This run uses the IHP SG13G2 PDK with a modified .lib file. The gates' delay, capacitance and power values were changed, so the results differ from those of the original IHP SG13G2. The other PDK files (.lef, .gds, wire RC) are unchanged.

**config.mk**
```make
export PLATFORM = ihp-sg13g2
export DESIGN_NAME = sram_arb_ctrl
export DESIGN_NICKNAME = d
export VERILOG_FILES = /design/src/rtl/sram_ctrl_pkg.sv /design/src/rtl/sram_arb_ctrl_rr_arb2.sv /design/src/rtl/sram_arb_ctrl.sv
export SDC_FILE = /design/constraint.sdc
export NUM_CORES = 1
export LEC_CHECK = 0
export BUFFER_PORTS_ARGS = -buffer_cell sg13g2_buf_4
export CORE_AREA = 24 24 87 90
export DETAILED_ROUTE_END_ITERATION = 6
export DIE_AREA = 0 0 111 114
export LIB_FILES = /design/modified/sg13g2_stdcell_typ_1p20V_25C.lib
export PLACE_DENSITY_LB_ADDON = 0.05
export SLEW_MARGIN = 20
export SYNTH_ARGS = -nofsm -noshare
export SYNTH_HDL_FRONTEND = slang
export SYNTH_SLANG_ARGS = --single-unit
export TNS_END_PERCENT = 100
```
**constraint.sdc**
```tcl
create_clock -name clk -period 1.7 [get_ports clk]
set_input_delay 0.34 -clock clk [delete_from_list [all_inputs] [get_ports clk]]
set_output_delay 0.34 -clock clk [all_outputs]
set_load 0.05 [all_outputs]
```
**src/rtl/sram_ctrl_pkg.sv**
```systemverilog
// Shared types and constants for the two-requester SRAM arbitration controller.
package sram_ctrl_pkg;

    localparam int NUM_REQ        = 2;
    localparam int DEF_DATA_WIDTH = 8;
    localparam int DEF_ADDR_WIDTH = 4;

    typedef enum logic {
        ST_INIT = 1'b0,
        ST_ARB  = 1'b1
    } state_t;

endpackage

```
**src/rtl/sram_arb_ctrl_rr_arb2.sv**
```systemverilog
// Two-way round-robin arbiter: on contention the requester that did not win
// last time is granted; a lone requester is always granted.
module rr_arb2
    import sram_ctrl_pkg::*;
(
    input  logic [NUM_REQ-1:0] i_valid,
    input  logic               i_last_grant,
    output logic [NUM_REQ-1:0] o_grant
);

    always_comb begin
        o_grant = i_valid;
        if (&i_valid) begin
            o_grant = i_last_grant ? 2'b01 : 2'b10;
        end
    end

endmodule

```
**src/rtl/sram_arb_ctrl.sv**
```systemverilog
// Clears an external read-first SRAM after reset, then arbitrates two
// requesters onto it with one access per cycle and a one-cycle response.
module sram_arb_ctrl
    import sram_ctrl_pkg::*;
#(
    parameter int DATA_WIDTH = DEF_DATA_WIDTH,
    parameter int ADDR_WIDTH = DEF_ADDR_WIDTH
) (
    input  logic                                 clk,
    input  logic                                 rst,
    input  logic [NUM_REQ-1:0]                   req_valid,
    output logic [NUM_REQ-1:0]                   req_ready,
    input  logic [NUM_REQ-1:0]                   req_we,
    input  logic [NUM_REQ-1:0][ADDR_WIDTH-1:0]   req_addr,
    input  logic [NUM_REQ-1:0][DATA_WIDTH-1:0]   req_wdata,
    output logic [NUM_REQ-1:0]                   rsp_valid,
    output logic [DATA_WIDTH-1:0]                rsp_rdata,
    output logic                                 mem_we,
    output logic [ADDR_WIDTH-1:0]                mem_addr,
    output logic [DATA_WIDTH-1:0]                mem_din,
    input  logic [DATA_WIDTH-1:0]                mem_dout,
    output logic                                 init_done
);

    state_t                  r_state;
    logic [ADDR_WIDTH-1:0]   r_init_cnt;
    logic                    r_last_grant;
    logic [NUM_REQ-1:0]      r_rsp_pend;
    logic                    r_init_done;

    logic [NUM_REQ-1:0]      w_arb_grant;
    logic [NUM_REQ-1:0]      w_grant;
    logic                    w_arb_active;
    logic                    w_sel;

    rr_arb2 u_rr_arb2 (
        .i_valid      (req_valid),
        .i_last_grant (r_last_grant),
        .o_grant      (w_arb_grant)
    );

    // Grants are only honoured once clearing is over and reset is released.
    assign w_arb_active = (r_state == ST_ARB) && !rst;

    generate
        for (genvar gi = 0; gi < NUM_REQ; gi++) begin : g_grant
            assign w_grant[gi] = w_arb_active & w_arb_grant[gi];
        end
    endgenerate

    assign req_ready = w_grant;
    assign w_sel     = w_grant[1];

    always_comb begin
        mem_we   = 1'b0;
        mem_addr = '0;
        mem_din  = '0;
        if (!rst) begin
            if (r_state == ST_INIT) begin
                mem_we   = 1'b1;
                mem_addr = r_init_cnt;
            end else if (|w_grant) begin
                mem_we   = req_we[w_sel];
                mem_addr = req_addr[w_sel];
                mem_din  = req_wdata[w_sel];
            end
        end
    end

    // A response pending across a reset edge must never surface.
    assign rsp_valid = rst ? '0 : r_rsp_pend;
    assign rsp_rdata = (|rsp_valid) ? mem_dout : '0;
    assign init_done = r_init_done & ~rst;

    always_ff @(posedge clk) begin
        if (rst) begin
            r_state      <= ST_INIT;
            r_init_cnt   <= '0;
            r_last_grant <= 1'b1;   // "requester 1 won last" gives requester 0 priority
            r_rsp_pend   <= '0;
            r_init_done  <= 1'b0;
        end else begin
            r_rsp_pend <= w_grant;
            case (r_state)
                ST_INIT: begin
                    if (r_init_cnt == {ADDR_WIDTH{1'b1}}) begin
                        r_state     <= ST_ARB;
                        r_init_done <= 1'b1;
                    end else begin
                        r_init_cnt <= r_init_cnt + 1'b1;
                    end
                end
                ST_ARB: begin
                    if (|w_grant) begin
                        r_last_grant <= w_grant[1];
                    end
                end
                default: r_state <= ST_INIT;
            endcase
        end
    end

endmodule

```
**ihp-sg13g2_excerpts/config.mk**
```make
# From ihp-sg13g2/config.mk (excerpt)
# The design's config.mk overrides what is set with ?=.
export DONT_USE_CELLS += \
sg13g2_lgcp_1 \
sg13g2_sighold \
sg13g2_slgcp_1 \
sg13g2_dfrbp_2
export MIN_ROUTING_LAYER    ?= Metal2
export MAX_ROUTING_LAYER    ?= Metal5
```
**ihp-sg13g2_excerpts/tech.lef**
```lef
# From ihp-sg13g2/lef/sg13g2_tech.lef (excerpt)
LAYER Metal2
  TYPE ROUTING ;
  DIRECTION VERTICAL ;
  PITCH 0.48 ;
  WIDTH 0.20 ;
END Metal2
LAYER Metal3
  TYPE ROUTING ;
  DIRECTION HORIZONTAL ;
  PITCH 0.42 ;
  WIDTH 0.20 ;
END Metal3
LAYER Metal4
  TYPE ROUTING ;
  DIRECTION VERTICAL ;
  PITCH 0.48 ;
  WIDTH 0.20 ;
END Metal4
LAYER Metal5
  TYPE ROUTING ;
  DIRECTION HORIZONTAL ;
  PITCH 0.42 ;
  WIDTH 0.20 ;
END Metal5
# From ihp-sg13g2/lef/sg13g2_stdcell.lef (excerpt)
SITE CoreSite
  CLASS CORE ;
  SIZE 0.48 BY 3.78 ;
END CoreSite
```
**ihp-sg13g2_excerpts/setRC.tcl**
```tcl
# From ihp-sg13g2/setRC.tcl (excerpt)
# kohm/um and pF/um, for estimates until the routed wires are extracted.
set_layer_rc -layer Metal2 -resistance 2.53519E-03 -capacitance 1.69121E-04
set_layer_rc -layer Metal3 -resistance 1.54329E-03 -capacitance 1.82832E-04
set_layer_rc -layer Metal4 -resistance 6.31424E-04 -capacitance 1.66454E-04
set_layer_rc -layer Metal5 -resistance 6.84051E-04 -capacitance 8.57431E-05
set_wire_rc -signal -resistance 2.07259E-03 -capacitance 1.73072E-04
set_wire_rc -clock -resistance 2.48603E-03 -capacitance 1.44812E-04
```
**ihp-sg13g2_excerpts/modified/cells.lib**
```liberty
/* Modified .lib (not the original IHP SG13G2 values) */
/* An excerpt, not the whole library; the values are the modified ones that the flow read. It holds,
   for a selection of cell families, the type with the most total area after synthesis (run 1). It
   also covers part of the worst setup path after layout (run 1). Delay tables are given for some
   arcs of that path, cut to the rows and columns near its slews and loads. Further tables are
   examples, with their first few index points only. Other cells, attributes and tables are omitted.
   */
/* /design/modified/sg13g2_stdcell_typ_1p20V_25C.lib (modified) */
library (sg13g2_stdcell_typ_1p20V_25C) {
  delay_model : table_lookup;
  capacitive_load_unit (1,pf);
  leakage_power_unit : "1pW";
  time_unit : "1ns";
  voltage_unit : "1V";
  nom_voltage : 1.2;
  power_lut_template (POWER_7x7ds1) {
    variable_1 : input_transition_time;
    variable_2 : total_output_net_capacitance;
  }
  lu_table_template (TIMING_DELAY_7x7ds1) {
    variable_1 : input_net_transition;
    variable_2 : total_output_net_capacitance;
  }
  power_lut_template (passive_POWER_7x1ds1) {
    variable_1 : input_transition_time;
  }
  cell (sg13g2_a21oi_1) {
    area : 9.072;
    cell_leakage_power : 106.464;
    pin (Y) {
      direction : "output";
      function : "!((A1*A2)+B1)";
      timing () {
        related_pin : "A1";
        timing_sense : negative_unate;
        timing_type : combinational;
        cell_rise (TIMING_DELAY_7x7ds1) {
          index_1 ("0.0186, 0.0966, 0.174");
          index_2 ("0.001, 0.0234, 0.039");
          values ( \
            "0.0717726, 0.273416, 0.411166", \
            "0.111151, 0.323078, 0.461477", \
            "0.132707, 0.364832, 0.504992" \
          );
        }
      }
      internal_power () {
        related_pin : "B1";
        rise_power (POWER_7x7ds1) {
          index_1 ("0.0186, 0.0966, 0.174");
          index_2 ("0.001, 0.0234");
          values ( \
            "0.00348355, 0.00417859", \
            "0.00339122, 0.00379202", \
            "0.00363043, 0.00367311" \
          );
        }
      }
    }
    pin (A1) {
      direction : "input";
      capacitance : 0.00331531;
    }
    pin (A2) {
      direction : "input";
      capacitance : 0.00335444;
    }
    pin (B1) {
      direction : "input";
      capacitance : 0.00316612;
    }
  }
  cell (sg13g2_and2_1) {
    area : 9.072;
    cell_leakage_power : 101.831;
    pin (X) {
      direction : "output";
      function : "(A*B)";
      timing () {
        related_pin : "A";
        timing_sense : positive_unate;
        timing_type : combinational;
        cell_rise (TIMING_DELAY_7x7ds1) {
          index_1 ("0.0186, 0.0966");
          index_2 ("0.001, 0.0234");
          values ( \
            "0.0928165, 0.189115", \
            "0.137882, 0.235543" \
          );
        }
      }
    }
    pin (A) {
      direction : "input";
      capacitance : 0.00383927;
    }
    pin (B) {
      direction : "input";
      capacitance : 0.00382954;
    }
  }
  cell (sg13g2_buf_4) {
    area : 14.5152;
    pin (X) {
      direction : "output";
      function : "A";
      timing () {
        related_pin : "A";
        timing_sense : positive_unate;
        timing_type : combinational;
        cell_rise (TIMING_DELAY_7x7ds1) {
          index_1 ("0.0966, 0.174, 0.3294");
          index_2 ("0.001, 0.0936");
          values ( \
            "0.122693, 0.206396", \
            "0.154855, 0.241254", \
            "0.202757, 0.295005" \
          );
        }
      }
    }
    pin (A) {
      direction : "input";
      capacitance : 0.00429449;
    }
  }
  cell (sg13g2_buf_8) {
    area : 23.5872;
    cell_leakage_power : 415.614;
    pin (X) {
      direction : "output";
      function : "A";
    }
    pin (A) {
      direction : "input";
      capacitance : 0.0099363;
    }
  }
  cell (sg13g2_dfrbpq_1) {
    area : 48.9888;
    cell_leakage_power : 393.097;
    pin (Q) {
      direction : "output";
      function : "IQ";
    }
    pin (CLK) {
      direction : "input";
      capacitance : 0.00362828;
      internal_power () {
        rise_power (passive_POWER_7x1ds1) {
          index_1 ("0.0186, 0.0966, 0.174");
          values ( \
            "0.0123724, 0.0119398, 0.0119693" \
          );
        }
      }
    }
    pin (D) {
      direction : "input";
      capacitance : 0.0018597;
    }
    pin (RESET_B) {
      direction : "input";
      capacitance : 0.00666352;
    }
    ff (IQ,IQN) {
      clear : "RESET_B'";
      clocked_on : "CLK";
      next_state : "D";
    }
  }
  cell (sg13g2_dfrbpq_2) {
    area : 50.8032;
    pin (Q) {
      direction : "output";
      function : "IQ";
      timing () {
        related_pin : "CLK";
        timing_sense : non_unate;
        timing_type : rising_edge;
        cell_rise (TIMING_DELAY_7x7ds1) {
          index_1 ("0.0186, 0.0966");
          index_2 ("0.001, 0.0468");
          values ( \
            "0.221072, 0.315803", \
            "0.270637, 0.365356" \
          );
        }
      }
    }
    pin (CLK) {
      direction : "input";
      capacitance : 0.00364057;
    }
    pin (D) {
      direction : "input";
      capacitance : 0.0018645;
    }
    pin (RESET_B) {
      direction : "input";
      capacitance : 0.00672124;
    }
    ff (IQ,IQN) {
      clear : "RESET_B'";
      clocked_on : "CLK";
      next_state : "D";
    }
  }
  cell (sg13g2_inv_1) {
    area : 5.4432;
    cell_leakage_power : 54.1828;
    pin (Y) {
      direction : "output";
      function : "!(A)";
    }
    pin (A) {
      direction : "input";
      capacitance : 0.00378503;
    }
  }
  cell (sg13g2_inv_2) {
    area : 7.2576;
    pin (Y) {
      direction : "output";
      function : "!(A)";
      timing () {
        related_pin : "A";
        timing_sense : negative_unate;
        timing_type : combinational;
        cell_rise (TIMING_DELAY_7x7ds1) {
          index_1 ("0.174, 0.3294, 0.6408");
          index_2 ("0.001, 0.0468");
          values ( \
            "0.0520714, 0.201732", \
            "0.0635976, 0.26723", \
            "0.0765616, 0.361693" \
          );
        }
      }
    }
    pin (A) {
      direction : "input";
      capacitance : 0.00749084;
    }
  }
  cell (sg13g2_nand2_1) {
    area : 7.2576;
    cell_leakage_power : 45.4975;
    pin (Y) {
      direction : "output";
      function : "!(A*B)";
      timing () {
        related_pin : "B";
        timing_sense : negative_unate;
        timing_type : combinational;
        cell_fall (TIMING_DELAY_7x7ds1) {
          index_1 ("0.0186, 0.0966");
          index_2 ("0.001, 0.0234");
          values ( \
            "0.0543444, 0.198671", \
            "0.0925263, 0.255843" \
          );
        }
      }
      internal_power () {
        related_pin : "B";
        rise_power (POWER_7x7ds1) {
          index_1 ("0.0186, 0.0966");
          index_2 ("0.001, 0.0234");
          values ( \
            "0.00159206, 0.00171248", \
            "0.00146756, 0.00160138" \
          );
        }
      }
    }
    pin (A) {
      direction : "input";
      capacitance : 0.00435775;
    }
    pin (B) {
      direction : "input";
      capacitance : 0.00449696;
    }
  }
  cell (sg13g2_nand3_1) {
    area : 9.072;
    pin (Y) {
      direction : "output";
      function : "!(A*B*C)";
      timing () {
        related_pin : "A";
        timing_sense : negative_unate;
        timing_type : combinational;
        cell_fall (TIMING_DELAY_7x7ds1) {
          index_1 ("0.0186, 0.0966");
          index_2 ("0.001, 0.0234");
          values ( \
            "0.0680909, 0.279377", \
            "0.107602, 0.336476" \
          );
        }
      }
    }
    pin (A) {
      direction : "input";
      capacitance : 0.00434845;
    }
    pin (B) {
      direction : "input";
      capacitance : 0.00454433;
    }
    pin (C) {
      direction : "input";
      capacitance : 0.00449855;
    }
  }
  cell (sg13g2_nor2_1) {
    area : 7.2576;
    cell_leakage_power : 47.2664;
    pin (Y) {
      direction : "output";
      function : "!(A+B)";
    }
    pin (A) {
      direction : "input";
      capacitance : 0.0031319;
    }
    pin (B) {
      direction : "input";
      capacitance : 0.00300663;
    }
  }
  cell (sg13g2_nor2b_2) {
    area : 12.7008;
    pin (Y) {
      direction : "output";
      function : "!(A+!B_N)";
      timing () {
        related_pin : "B_N";
        timing_sense : positive_unate;
        timing_type : combinational;
        cell_rise (TIMING_DELAY_7x7ds1) {
          index_1 ("0.0186, 0.0966");
          index_2 ("0.001, 0.0468, 0.078");
          values ( \
            "0.133547, 0.363769, 0.516426", \
            "0.198193, 0.428616, 0.581757" \
          );
        }
      }
    }
    pin (A) {
      direction : "input";
      capacitance : 0.0058418;
    }
    pin (B_N) {
      direction : "input";
      capacitance : 0.00276088;
    }
  }
  cell (sg13g2_o21ai_1) {
    area : 9.072;
    cell_leakage_power : 74.7176;
    pin (Y) {
      direction : "output";
      function : "!((A1+A2)*B1)";
      timing () {
        related_pin : "A1";
        timing_sense : negative_unate;
        timing_type : combinational;
        cell_rise (TIMING_DELAY_7x7ds1) {
          index_1 ("0.0186, 0.0966, 0.174");
          index_2 ("0.001, 0.0234, 0.039");
          values ( \
            "0.100262, 0.33544, 0.496476", \
            "0.143022, 0.384048, 0.545508", \
            "0.170826, 0.425647, 0.587699" \
          );
        }
      }
    }
    pin (A1) {
      direction : "input";
      capacitance : 0.00397843;
    }
    pin (A2) {
      direction : "input";
      capacitance : 0.00394191;
    }
    pin (B1) {
      direction : "input";
      capacitance : 0.00378736;
    }
  }
  cell (sg13g2_or3_1) {
    area : 12.7008;
    cell_leakage_power : 75.5923;
    pin (X) {
      direction : "output";
      function : "(A+B+C)";
      timing () {
        related_pin : "A";
        timing_sense : positive_unate;
        timing_type : combinational;
        cell_rise (TIMING_DELAY_7x7ds1) {
          index_1 ("0.0186, 0.0966, 0.174");
          index_2 ("0.001, 0.0234");
          values ( \
            "0.090379, 0.185076", \
            "0.147619, 0.242868", \
            "0.186535, 0.283312" \
          );
        }
      }
    }
    pin (A) {
      direction : "input";
      capacitance : 0.00277583;
    }
    pin (B) {
      direction : "input";
      capacitance : 0.00270456;
    }
    pin (C) {
      direction : "input";
      capacitance : 0.0025713;
    }
  }
  cell (sg13g2_tiehi) {
    area : 7.2576;
    cell_leakage_power : 25.5491;
    pin (L_HI) {
      direction : "output";
      function : "1";
    }
  }
  cell (sg13g2_xnor2_1) {
    area : 14.5152;
    cell_leakage_power : 91.5405;
    pin (Y) {
      direction : "output";
      function : "!(A^B)";
      timing () {
        related_pin : "A";
        timing_sense : non_unate;
        timing_type : combinational;
        cell_rise (TIMING_DELAY_7x7ds1) {
          index_1 ("0.0186, 0.0966, 0.174");
          index_2 ("0.001, 0.0234, 0.039");
          values ( \
            "0.0739787, 0.253524, 0.375832", \
            "0.111435, 0.297273, 0.420075", \
            "0.134704, 0.335059, 0.458922" \
          );
        }
      }
    }
    pin (A) {
      direction : "input";
      capacitance : 0.00601532;
    }
    pin (B) {
      direction : "input";
      capacitance : 0.00544449;
    }
  }
}
```
(results with the modified .lib)
## Cells and area after synthesis (run 1), for the excerpt's cell types

Instances and area:

| library cell | number | total area (µm²) |
|---|---|---|
| dfrbpq_1 | 9 | 440.9 |
| nand2_1 | 24 | 174.2 |
| a21oi_1 | 12 | 108.9 |
| nor2_1 | 11 | 79.8 |
| and2_1 | 8 | 72.6 |
| nand3_1 | 7 | 63.5 |
| buf_8 | 1 | 23.6 |
| xnor2_1 | 1 | 14.5 |
| nor2b_2 | 1 | 12.7 |
| or3_1 | 1 | 12.7 |
| inv_1 | 2 | 10.9 |
| o21ai_1 | 1 | 9.1 |
| inv_2 | 1 | 7.3 |
| tiehi | 1 | 7.3 |
| types not in the excerpt (10) | 24 | 232.2 |
| all cells | 104 | 1,270.0 |

## Worst setup path after layout (run 1), arc by arc

Extracted parasitics: loads include the wires, and delays are computed at the effective capacitance, not at the whole load.

| launch | value |
|---|---|
| path type | register to output |
| clock arrival at the launching flip-flop | 0.1830 ns |

Arcs:

| library cell | arc | edges | wire delay to the input (ns) | input slew (ns) | fanout | load (pF) | arc delay (ns) | arrival at the output (ns) |
|---|---|---|---|---|---|---|---|---|
| dfrbpq_2 | CLK to Q | rise to rise | 0.0000 | 0.0716 | 2 | 0.0082 | 0.2698 | 0.4528 |
| nor2b_2 | B_N to Y | rise to rise | 0.0001 | 0.0419 | 2 | 0.0091 | 0.1935 | 0.6464 |
| nand3_1 | A to Y | rise to fall | 0.0001 | 0.0925 | 2 | 0.0120 | 0.2170 | 0.8635 |
| inv_2 | A to Y | fall to rise | 0.0000 | 0.1995 | 4 | 0.0263 | 0.1414 | 1.0049 |
| buf_2 | A to X | rise to rise | 0.0002 | 0.1184 | 3 | 0.0179 | 0.1380 | 1.1431 |
| nand2_1 | B to Y | rise to fall | 0.0002 | 0.0538 | 1 | 0.0043 | 0.0943 | 1.2376 |
| a21oi_1 | A1 to Y | fall to rise | 0.0000 | 0.0604 | 1 | 0.0063 | 0.1420 | 1.3796 |
| buf_4 | A to X | rise to rise | 0.0001 | 0.1208 | 1 | 0.0543 | 0.1808 | 1.5605 |

| at the end point | value |
|---|---|
| arrival | 1.5614 ns |
| required time | 1.3600 ns |
| path slack | -0.2014 ns |

(results with the modified .lib)
==> impl_results.md, run 1 <==
* # H-tree levels at 1
* Starting DRT DRC Count at 48
* Ports at 64
* TritonRoute pass-1 iters at 4
* R2R depth at 7
* Synth cell types at 24
* Clock tree buffer depth at 2
* Ratio of cells with drive above 1 in the final layout at 47.8%
* Power Internal at 403 µW
* Die Wd at 111 µm
* Critical Path Source Type: flip-flop
* Total net switching power at 101 µW
* YS warnings at 1
* Detail Route Antenna Nets at 0
* Min cycle time layout at 1.90 ns
* Hold-fix buffers, CTS at 0
* Avg WL per Cell at 24.6 µm
* Combinational Power Share at 17.7%
* GR peak layer: Metal2
* Final Max Slew Viols at 0
* Headroom to the max-slew limit at 90.3%
* CTS Sinks at 9
* Fin util at 68.9%
* Vias in the first global route at 1025
* Fin Setup TNS at -1.99 ns
* FP Rows at 16
* Via count at 981
* First-pass GRT wire length at 7000 µm
* Metal3 Use GR at 9.38%
* CP Capture Type: primary output
* Worst r2r dst: r_last_grant
* Crit-path cells: nor2b_2, nand3_1, inv_2, buf_2, nand2_1, a21oi_1, buf_4
* Final setup viols at 13
* Register area share after synthesis at 34.7%
* Hold Startpoint: req_valid[0]
* Crit Reg-Reg Startpoint: r_state
* Switch share at 20.0%
* Post-Place Cell Area at 2420 µm²
* CP max FO at 4
* Max-cap violations at 0
* Fmax at 526 MHz
* Hold Crit Class: in -> reg
* Skew final at 0.00116 ns
* Clk slew on worst S/H paths at 0.07 ns
* Initial antenna violation count at 0
* Layout area overhead at 106%
* Kind of critical path: reg -> out
* Final nets at 240
* WP buf/inv at 3
* Core ar. at 3800 µm²
* Synth Register Bits at 9
* Hold_ws at 0.496 ns
* Area fraction of the dominant cell type after synthesis at 34.7%
* Grt Metal2 use at 12.2%
* Leak at 53.9 nW
* Worst-skew pair later-pin latency at 0.18 ns
* Critical Path RT at 1.36 ns
* DP Cell Count at 193
* Largest net degree at the start of global routing at 9
* Finished Cell Area at 2620 µm²
* Dpl hpwl at 4330 µm
* Worst-margin pin slew at 0.242 ns
* Yosys top cell by area: dfrbpq_1
* Part of the power in registers at 64.5%
* Hold endpoint: r_rsp_pend[0]
* Worst hold stages at 3
* Clk pwr share at 17.8%
* Synth Instances at 104
* Full die area at 12700 µm²
* Port Buffers at 63
* Cts bufs inserted at 3
* Reg2reg setup slack at 0.23 ns
* Final worst setup slack at -0.201 ns
* Worst vdd ir at 0.00296 V
* Dpl ws at -0.0944 ns
* Root buffer cell: buf_2
* Hold Fails Final Rpt at 0
* Synthesized cell area at 1270 µm²
* Fin crit share at 112%
* Worst path top cell family by delay: simple AND/OR/NAND/NOR gates
* Slowest cell on crit path: dfrbpq_2
* Tap cell count at 0
* Die H at 114 µm
* RSZ-0062 raised after global routing: true
* WL final at 4950 µm
* Number of remaining DRC errors at 0
* Total power at 504 µW
* Finished Layout Cells at 201
* Failing checks: negative setup slack
* GR Overflow Total at 0
* DR vias/cell at 4.88
* Worst EP arrival at 1.56 ns
* Synth area leaders: dfrbpq_1 35%, nand2_1 14%, a21oi_1 8.6%
* Critical Path Max Stage Delay at 0.27 ns
* CTS tree: done
* Metal4 usage at 0%
* Antenna cells at 0
* GRT Util Overall at 5.31%
* Power Density at 192 nW/µm²
* Max-fanout violation count at 0
* Status: finished with violations
* Syn Area/Cell at 12.2 µm²
* Initial Utilization at 33.4%
* Placer Congestion at 0.583
-- cells in the mapped netlist --
master / count
nand2_1: 24
a21oi_1: 12
nor2_1: 11
dfrbpq_1: 9
and2_1: 8
nand3_1: 7
nor2b_1: 7
nand2b_1: 4
and3_1: 3
nor3_1: 3
buf_1: 2
inv_1: 2
a22oi_1: 1
buf_2: 1
buf_8: 1
inv_2: 1
nand3b_1: 1
nand4_1: 1
nor2b_2: 1
o21ai_1: 1
or2_1: 1
or3_1: 1
tiehi: 1
xnor2_1: 1
-- kinds of logic (layout without fill, tap and decap cells) --
kind of cell	Yosys count	count (layout)	share of synthesized area [%]
compound gates	14	14	10.1
buf+inv	7	96	5.14
xor+xnor	1	1	1.14
simple gates	72	72	48.3
other cells	1	9	0.571
flops	9	9	34.7
-- routing by layer --
layer   routed length (µm)  share of wire [%]  up-vias
Metal1                   -                  -      532
Metal2                2370                 48      441
Metal3                2550                 51        8
Metal4                  32               0.65        0
Metal5                   0                  0        -
-- worst register-to-register path: cells and delay by family, from the launching register on --
kind	cells	stage delay, ns
AND/OR/NAND/NOR	4	0.69
flip-flops	1	0.27
buffers and inverters	3	0.35
-- timing repair --
| action | in CTS | in global routing |
|---|---|---|
| setup endpoints to repair | 13 | 15 |
| gates resized for setup | 7 | 19 |
| pin swaps | 3 | 20 |
| setup buffers | 3 | 4 |
-- layout make-up --
cell class	count	area (µm²)
Timing Repair Buffer	89	1230
Fill cell	184	1180
Multi-Input combinational cell	87	836
Sequential cell	9	443
Tie cell	9	65.3
Clock buffer	3	27.2
Inverter	3	18.1
Clock inverter	1	5.44
-- how the worst max path moves through the flow --
stage	slack, ns	depth (start not counted)	endpoint	start
5_1_grt	-0.34	7	mem_we	r_state
2_1_floorplan	-0.41	6	mem_din[4]	r_state
6_report	-0.20	7	mem_din[4]	r_state
4_1_cts	-0.20	7	mem_din[6]	r_state
3_5_place_dp	-0.09	8	mem_din[4]	rst
3_3_place_gp	-0.05	8	mem_din[4]	rst
-- flip-flops by register name (all words and copies together) (netlist names) --
register / count
r_rsp_pend: 2
r_state: 1
r_init_cnt: 4
r_last_grant: 1
r_init_done: 1
-- power by group through the flow --
| stage | sequential [mW] | combinational (mW) | clock, mW |
|---|---|---|---|
| 5_1_grt | 0.325 | 0.0955 | 0.102 |
| 3_5_place_dp | 0.331 | 0.0847 | 0 |
| 4_1_cts | 0.325 | 0.0859 | 0.0899 |
| 6_report | 0.325 | 0.0890 | 0.0897 |
| 3_3_place_gp | 0.331 | 0.0836 | 0 |
| 2_1_floorplan | 0.331 | 0.0273 | 0 |
-- layout by cell type (no fill, tap or decap), drive strengths merged, types with 4 or more instances in the layout --
cell and instances:
dfrbpq 9, inv 4, a21oi 12, and2 8
nand3 7, nand2b 4, tiehi 9, buf 92
nor2 11, nor2b 8, nand2 24
Note: power is estimated with default switching activity, not from simulation.
==> run 2, diff against run 1 <==
--- a/config.mk
+++ b/config.mk
@@ -5,6 +5,7 @@
 export SDC_FILE = /design/constraint.sdc
 export NUM_CORES = 1
 export LEC_CHECK = 0
+export ABC_AREA = 1
 export BUFFER_PORTS_ARGS = -buffer_cell sg13g2_buf_4
 export CORE_AREA = 24 24 87 90
 export DETAILED_ROUTE_END_ITERATION = 6
==> constraint.sdc (replaced) <==
create_clock -name clk -period 1.9 [get_ports clk]
set_input_delay 0.38 -clock clk [delete_from_list [all_inputs] [get_ports clk]]
set_output_delay 0.38 -clock clk [all_outputs]
set_load 0.05 [all_outputs]
(results with the modified .lib)
==> impl_results.md, run 2 <==
* Status: finished with violations
* Failing checks: negative setup slack
* DR vias/cell at 4.65 (-4.8%)
* Fmax at 508 MHz
* TritonRoute pass-1 iters at 4 (unchanged)
* Detail Route Antenna Nets at 0 (unchanged)
* Final nets at 246 (+2.5%)
* Hold_ws at 0.514 ns (+0.0187 ns)
* Hold Crit Class: reg -> reg
* CP Capture Type: primary output
* Hold Fails Final Rpt at 0 (unchanged)
* Biggest regs: r_init_cnt: 4 flops, r_rsp_pend: 2 flops
* Core ar. at 3800 µm² (unchanged)
* Most common cell after layout, fill and taps aside: buf_4
* FP Rows at 16 (unchanged)
* Headroom to the max-slew limit at 88.3% (-2.1 points)
* Starting DRT DRC Count at 27 (-44%)
* Max reg flops at 4 (unchanged)
* Largest net degree at the start of global routing at 9 (unchanged)
* Clock tree buffer depth at 2 (unchanged)
* Syn Area/Cell at 11.9 µm² (-2.6%)
* Die H at 114 µm (unchanged)
* Worst-skew pair later-pin latency at 0.18 ns (about the same)
* Power Density at 162 nW/µm² (-16%)
* Fin crit share at 104%
* GRT Util Overall at 5.15% (-0.16 points)
* Antenna cells at 0 (unchanged)
* Cts bufs inserted at 3 (unchanged)
* Grt Metal2 use at 13.2% (+1.0 points)
* Via count at 962 (-1.9%)
* Worst vdd ir at 0.00349 V (+18%)
* Slowest cell on crit path: dfrbpq_2
* WL final at 4840 µm (-2.3%)
* # H-tree levels at 1 (unchanged)
* Most common cell in the netlist: a21oi_1
* Final Max Slew Viols at 0 (unchanged)
* Leak at 52.0 nW (-3.6%)
* Area fraction of the dominant cell type after synthesis at 33.7% (-1.0 points)
* Worst EP arrival at 1.59 ns (+0.03 ns)
* GR peak layer: Metal2
* Initial Utilization at 34.4% (+1.0 points)
* Synth Instances at 110 (+5.8%)
* Layout area overhead at 116%
* Fin Setup TNS at -0.465 ns (+1.53 ns)
* Full die area at 12700 µm² (unchanged)
* Synthesized cell area at 1310 µm² (+3.0%)
* Vias in the first global route at 966 (-5.8%)
* Crit-path most repeated cell: nand2_2
* Synth Flop Type: dfrbpq_1
* Yosys top cell by area: dfrbpq_1
* Number of remaining DRC errors at 0 (unchanged)
* RSZ-0062 raised after global routing: true
* Dpl hpwl at 4120 µm (-4.7%)
* Crit-path cells: inv_4, nor2_2, nand2_2, buf_8, buf_2, nand2_2, nand2_2, a21oi_2, buf_8
* Skew final at 0.00333 ns (+0.00218 ns)
* Top cells by instance count after synthesis: 24 x a21oi_1, 17 x inv_1, 14 x nand2_1, 14 x nor2b_1, 9 x dfrbpq_1
* Ratio of cells with drive above 1 in the final layout at 63.8% (+16 points)
* Root buffer cell: buf_2
* Critical Path Source Type: flip-flop
* Initial antenna violation count at 0 (unchanged)
* Max-fanout violation count at 0 (unchanged)
* Ports at 64 (unchanged)
* CTS Sinks at 9 (unchanged)
* Metal4 usage at 0.347% (+0.35 points)
* Fill cell count at 188 (+2.2%)
* Final setup viols at 13 (unchanged)
* Kind of critical path: reg -> out
* First-pass GRT wire length at 6880 µm (-1.7%)
* Synth cell types at 19 (-21%)
* Critical Path RT at 1.52 ns (+0.16 ns)
* Biggest register: r_init_cnt
* Routed Metal4 length at 111 µm (+250%)
* Synth Register Bits at 9 (unchanged)
* Tap cell count at 0 (unchanged)
* Final worst setup slack at -0.0696 ns (+0.132 ns)
* Placer Congestion at 0.597 (+2.4%)
* Routed Metal3 length at 2040 µm (-20%)
* Most frequent cells in the layout: 52 x buf_4, 22 x a21oi_2, 16 x inv_1, 16 x buf_8, 13 x buf_2
* Worst-margin pin slew at 0.294 ns (+0.0518 ns)
* Synth area leaders: dfrbpq_1 34%, a21oi_1 17%, nor2b_1 9.7%
* Min cycle time layout at 1.97 ns
* CP max FO at 4 (unchanged)
* YS warnings at 1 (unchanged)
* Die Wd at 111 µm (unchanged)
* Clk slew on worst S/H paths at 0.06 ns (about the same)
* Max-cap violations at 0 (unchanged)
* Register area share after synthesis at 33.7% (-1.0 points)
* WL Metal2 at 2680 µm (+13%)
* CTS tree: done
* Avg WL per Cell at 23.4 µm (-5.2%)
* Port Buffers at 63 (unchanged)
* Metal3 Use GR at 7.81% (-1.6 points)
* GR Overflow Total at 0 (unchanged)
* Critical Path Max Stage Delay at 0.29 ns (+0.02 ns)
* Dpl ws at -0.0236 ns (+0.0708 ns)
==> run 2: cell types whose count changed after synthesis, moves of 3 or more <==
| cell | previous run | this run |
|---|---|---|
| inv_1 | 2 | 17 |
| a21oi_1 | 12 | 24 |
| nand2_1 | 24 | 14 |
| and2_1 | 8 | 0 |
| nor2b_1 | 7 | 14 |
| nand3_1 | 7 | 3 |
| and3_1 | 3 | 0 |
| nand2_2 | 0 | 3 |
| nor2_1 | 11 | 8 |
| nor3_1 | 3 | 0 |
| o21ai_1 | 1 | 4 |
==> run 2: through the flow <==
step,total power [mW],cells,instance area (µm²),util [%]
after detailed placement,0.384,195,2500,65.8
after global routing,0.473,207,2830,74.3
after global placement,0.382,195,2500,65.8
after CTS,0.460,205,2780,73.0
final,0.458,207,2830,74.3
after floorplan,0.337,118,1540,-
==> run 2: routing by layer <==
metal   vias to the layer above  part of all wire, %
Metal1                      534                    -
Metal5                        -                    0
Metal4                        0                  2.3
Metal3                       26                   42
Metal2                      402                   55
==> run 2: cells by family (layout without fill, tap and decap cells) <==
group	after synthesis	in the layout	synth area share (%)
DFF	9	9	33.7
AOI/OAI and AO/OA	30	30	21.4
buffers and inverters	24	113	14.6
and+or+nand+nor	45	45	28.7
xor gates and xnor gates	1	1	1.11
other	1	9	0.555
==> run 2: repair_timing <==
| item | 4_1_cts | 5_1_grt |
|---|---|---|
| setup endpoints to repair | 15 | 14 |
| hold buffers | 0 | 0 |
| setup buffers | 6 | 3 |
| gates cloned | 0 | 0 |
| pin swaps | 13 | 9 |
| gates resized for setup | 32 | 8 |
==> run 2: final cells by class <==
type                    instances  area, µm²  share of cell area (%)
tie cells                       9       65.3                    2.31
flip-flops and latches          9        445                    15.7
inverters                      19        122                    4.30
multi-input cells              76        853                    30.2
repair buffers                 90       1310                    46.3
clock buffers                   3       27.2                   0.963
clock inverters                 1       5.44                   0.193
==> run 2: worst paths after layout <==
| check | from | endpoint | slack, ns | depth (start not counted) |
|---|---|---|---|---|
| hold reg to reg | r_init_cnt[3] | r_init_cnt[3] | 0.51 | 2 |
| setup reg to reg | r_init_cnt[0] | r_init_cnt[1] | 0.25 | 6 |
| hold / removal | r_init_cnt[3] | r_init_cnt[3] | 0.51 | 2 |
| setup / recovery | r_state | mem_addr[0] | -0.07 | 9 |
==> run 2: report_power, final <==
part           internal, mW  switching [mW]
registers             0.288         0.00373
clock network        0.0296          0.0447
logic                0.0551          0.0361
==> run 2: worst max-delay path, delay by kind of cell, from the launching register on <==
| kind | cells | cell delay [ns] |
|---|---|---|
| AO/OA/AOI/OAI | 1 | 0.17 |
| flip-flops | 1 | 0.29 |
| AND/OR/NAND/NOR | 4 | 0.54 |
| buffers and inverters | 4 | 0.41 |
==> run 3, diff against run 2 <==
--- a/config.mk
+++ b/config.mk
@@ -5,13 +5,13 @@
 export SDC_FILE = /design/constraint.sdc
 export NUM_CORES = 1
 export LEC_CHECK = 0
-export ABC_AREA = 1
+export ABC_AREA = 0
 export BUFFER_PORTS_ARGS = -buffer_cell sg13g2_buf_4
 export CORE_AREA = 24 24 87 90
 export DETAILED_ROUTE_END_ITERATION = 6
 export DIE_AREA = 0 0 111 114
 export LIB_FILES = /design/modified/sg13g2_stdcell_typ_1p20V_25C.lib
-export PLACE_DENSITY_LB_ADDON = 0.05
+export PLACE_DENSITY = 0.62
 export SLEW_MARGIN = 20
 export SYNTH_ARGS = -nofsm -noshare
 export SYNTH_HDL_FRONTEND = slang
(results with the modified .lib)
==> impl_results.md, run 3 (synthesis results as in run 1) <==
* Most common cell after layout, fill and taps aside: buf_4
* # H-tree levels at 1 (unchanged)
* Antenna cells at 0 (unchanged)
* Die H at 114 µm (unchanged)
* Vias in the first global route at 975 (+0.93%)
* CP Capture Type: primary output
* Port Buffers at 63 (unchanged)
* DR vias/cell at 4.84 (+4.1%)
* Clock tree buffer depth at 2 (unchanged)
* Worst EP arrival at 1.56 ns (-0.03 ns)
* Slowest cell on crit path: dfrbpq_2
* Avg WL per Cell at 25.7 µm (+10%)
* Number of remaining DRC errors at 0 (unchanged)
* CTS tree: done
* Fin crit share at 102% (-1.8 points)
* GRT Util Overall at 5.26% (+0.11 points)
* Most frequent cells in the layout: 56 x buf_4, 15 x nand2_2, 12 x buf_8
* Layout area overhead at 110%
* Crit-path most repeated cell: buf_4
* Full die area at 12700 µm² (unchanged)
* Hold-fix buffers, CTS at 0 (unchanged)
* Cts bufs inserted at 3 (unchanged)
* Crit Reg-Reg Startpoint: r_init_cnt[0]
* First-pass GRT wire length at 7020 µm (+2.1%)
* Ratio of cells with drive above 1 in the final layout at 54.4% (-9.4 points)
* RSZ-0062 raised after global routing: true
* Root buffer cell: buf_2
* Biggest register: r_init_cnt
* FP Rows at 16 (unchanged)
* Critical Path Source Type: flip-flop
* Core ar. at 3800 µm² (unchanged)
* Worst vdd ir at 0.00132 V (-62%)
* TritonRoute pass-1 iters at 4 (unchanged)
* Ports at 64 (unchanged)
* Initial Utilization at 33.4% (-1.0 points)
* Hold Startpoint: req_valid[0]
* Largest net degree at the start of global routing at 9 (unchanged)
* CTS Sinks at 9 (unchanged)
* CP max FO at 4 (unchanged)
* Worst-margin pin slew at 0.250 ns (-0.0434 ns)
* Min cycle time layout at 1.94 ns (-0.0340 ns)
* Initial antenna violation count at 0 (unchanged)
* Leak at 53.6 nW (+3.1%)
* Fmax at 517 MHz (+1.8%)
* WL final at 4960 µm (+2.6%)
* Clk slew on worst S/H paths at 0.07 ns (about the same)
* Critical path origin: r_state
* Hold Fails Final Rpt at 0 (unchanged)
* Power Density at 170 nW/µm² (+4.7%)
* Starting DRT DRC Count at 30 (+11%)
* Final nets at 232 (-5.7%)
* GR Overflow Total at 0 (unchanged)
* Failing checks: negative setup slack
* Detail Route Antenna Nets at 0 (unchanged)
* Critical Path Max Stage Delay at 0.27 ns (-0.02 ns)
* Placer Congestion at 0.588 (-1.5%)
* Max-cap violations at 0 (unchanged)
* Fin Setup TNS at -0.0579 ns (+0.407 ns)
* Tap cell count at 0 (unchanged)
* Status: finished with violations
* Final worst setup slack at -0.0356 ns (+0.0340 ns)
* Via count at 934 (-2.9%)
* Die Wd at 111 µm (unchanged)
* Total power at 451 µW (-1.4%)
* Critical Path RT at 1.52 ns (about the same)
* Max-fanout violation count at 0 (unchanged)
* Kind of critical path: reg -> out
* Final setup viols at 3 (-10)
* Worst-skew pair later-pin latency at 0.18 ns (about the same)
* Skew final at 0.00198 ns (-0.00135 ns)
* Headroom to the max-slew limit at 90.0% (+1.7 points)
* Biggest regs: r_init_cnt: 4 flops, r_rsp_pend: 2 flops
* Dpl ws at -0.0886 ns (-0.0650 ns)
* Dpl hpwl at 4200 µm (+1.9%)
* WP buf/inv at 4 (unchanged)
* Crit-path cells: nor2b_2, nand3_1, buf_2, inv_4, buf_4, nand2_1, nand3b_1, buf_4
* Final Max Slew Viols at 0 (unchanged)
* Hold Crit Class: in -> reg
* Max reg flops at 4 (unchanged)
* Worst path top cell family by delay: simple AND/OR/NAND/NOR gates
## run 3: changes by cell type in the layout (fill, tap and decap cells not counted), sizes merged, moves of 3 or more
cell,before,now
a21oi,25,12
and2,0,8
and3,0,3
buf,93,84
inv,20,4
nand2,17,24
nand3,3,7
nor2b,14,8
nor3,0,3
o21ai,4,1
## run 3: where the power goes
part           total [mW]  switching (mW)  internal [mW]
Clock              0.0810          0.0513         0.0297
Combinational      0.0793          0.0351         0.0442
Sequential          0.291         0.00456          0.286
## run 3: worst reg2reg max path, stage by stage, from the launching register on
cell      delay, ns
dfrbpq_1       0.32
nor2b_1        0.27
buf_1          0.15
nand2_1        0.13
nor3_1         0.19
nor3_1         0.14
## run 3: per-stage QoR
step / instances / util (%) / area [µm²] / hold WS (ns)
floorplan: 112 / - / 1360 / 0.472
global placement: 183 / 61.1 / 2320 / 0.509
detailed placement: 183 / 61.1 / 2320 / 0.519
CTS: 190 / 64.5 / 2450 / 0.410
global route: 193 / 70.0 / 2660 / 0.396
finish: 193 / 70.0 / 2660 / 0.408
## run 3: final cells by class
class,count,area [µm²]
fill,194,1140
timing repair buffer,81,1230
inverter,3,21.8
tie,9,65.3
sequential,9,445
multi-input combinational,87,864
clock inverter,1,5.44
clock buffer,3,27.2
## run 3: worst paths after layout
check	end	slack (ns)	depth (start not counted)
hold / removal	r_rsp_pend[0]	0.41	2
hold reg to reg	r_init_cnt[0]	0.54	2
setup reg to reg	r_init_cnt[2]	0.53	5
setup / recovery	mem_we	-0.04	8
## run 3: routing by layer
| layer | up-vias | GRT usage [%] | wire length (µm) |
|---|---|---|---|
| Metal1 | 517 | - | - |
| Metal2 | 407 | 11.1 | 2180 |
| Metal3 | 10 | 9.97 | 2720 |
| Metal4 | 0 | 0 | 56 |
| Metal5 | - | 0 | 0 |
## run 3: repair_timing
item	4_1_cts	5_1_grt
cloned	0	0
setup buffers	3	4
pin swaps	5	22
setup endpoints to repair	12	12
resized for setup	13	33
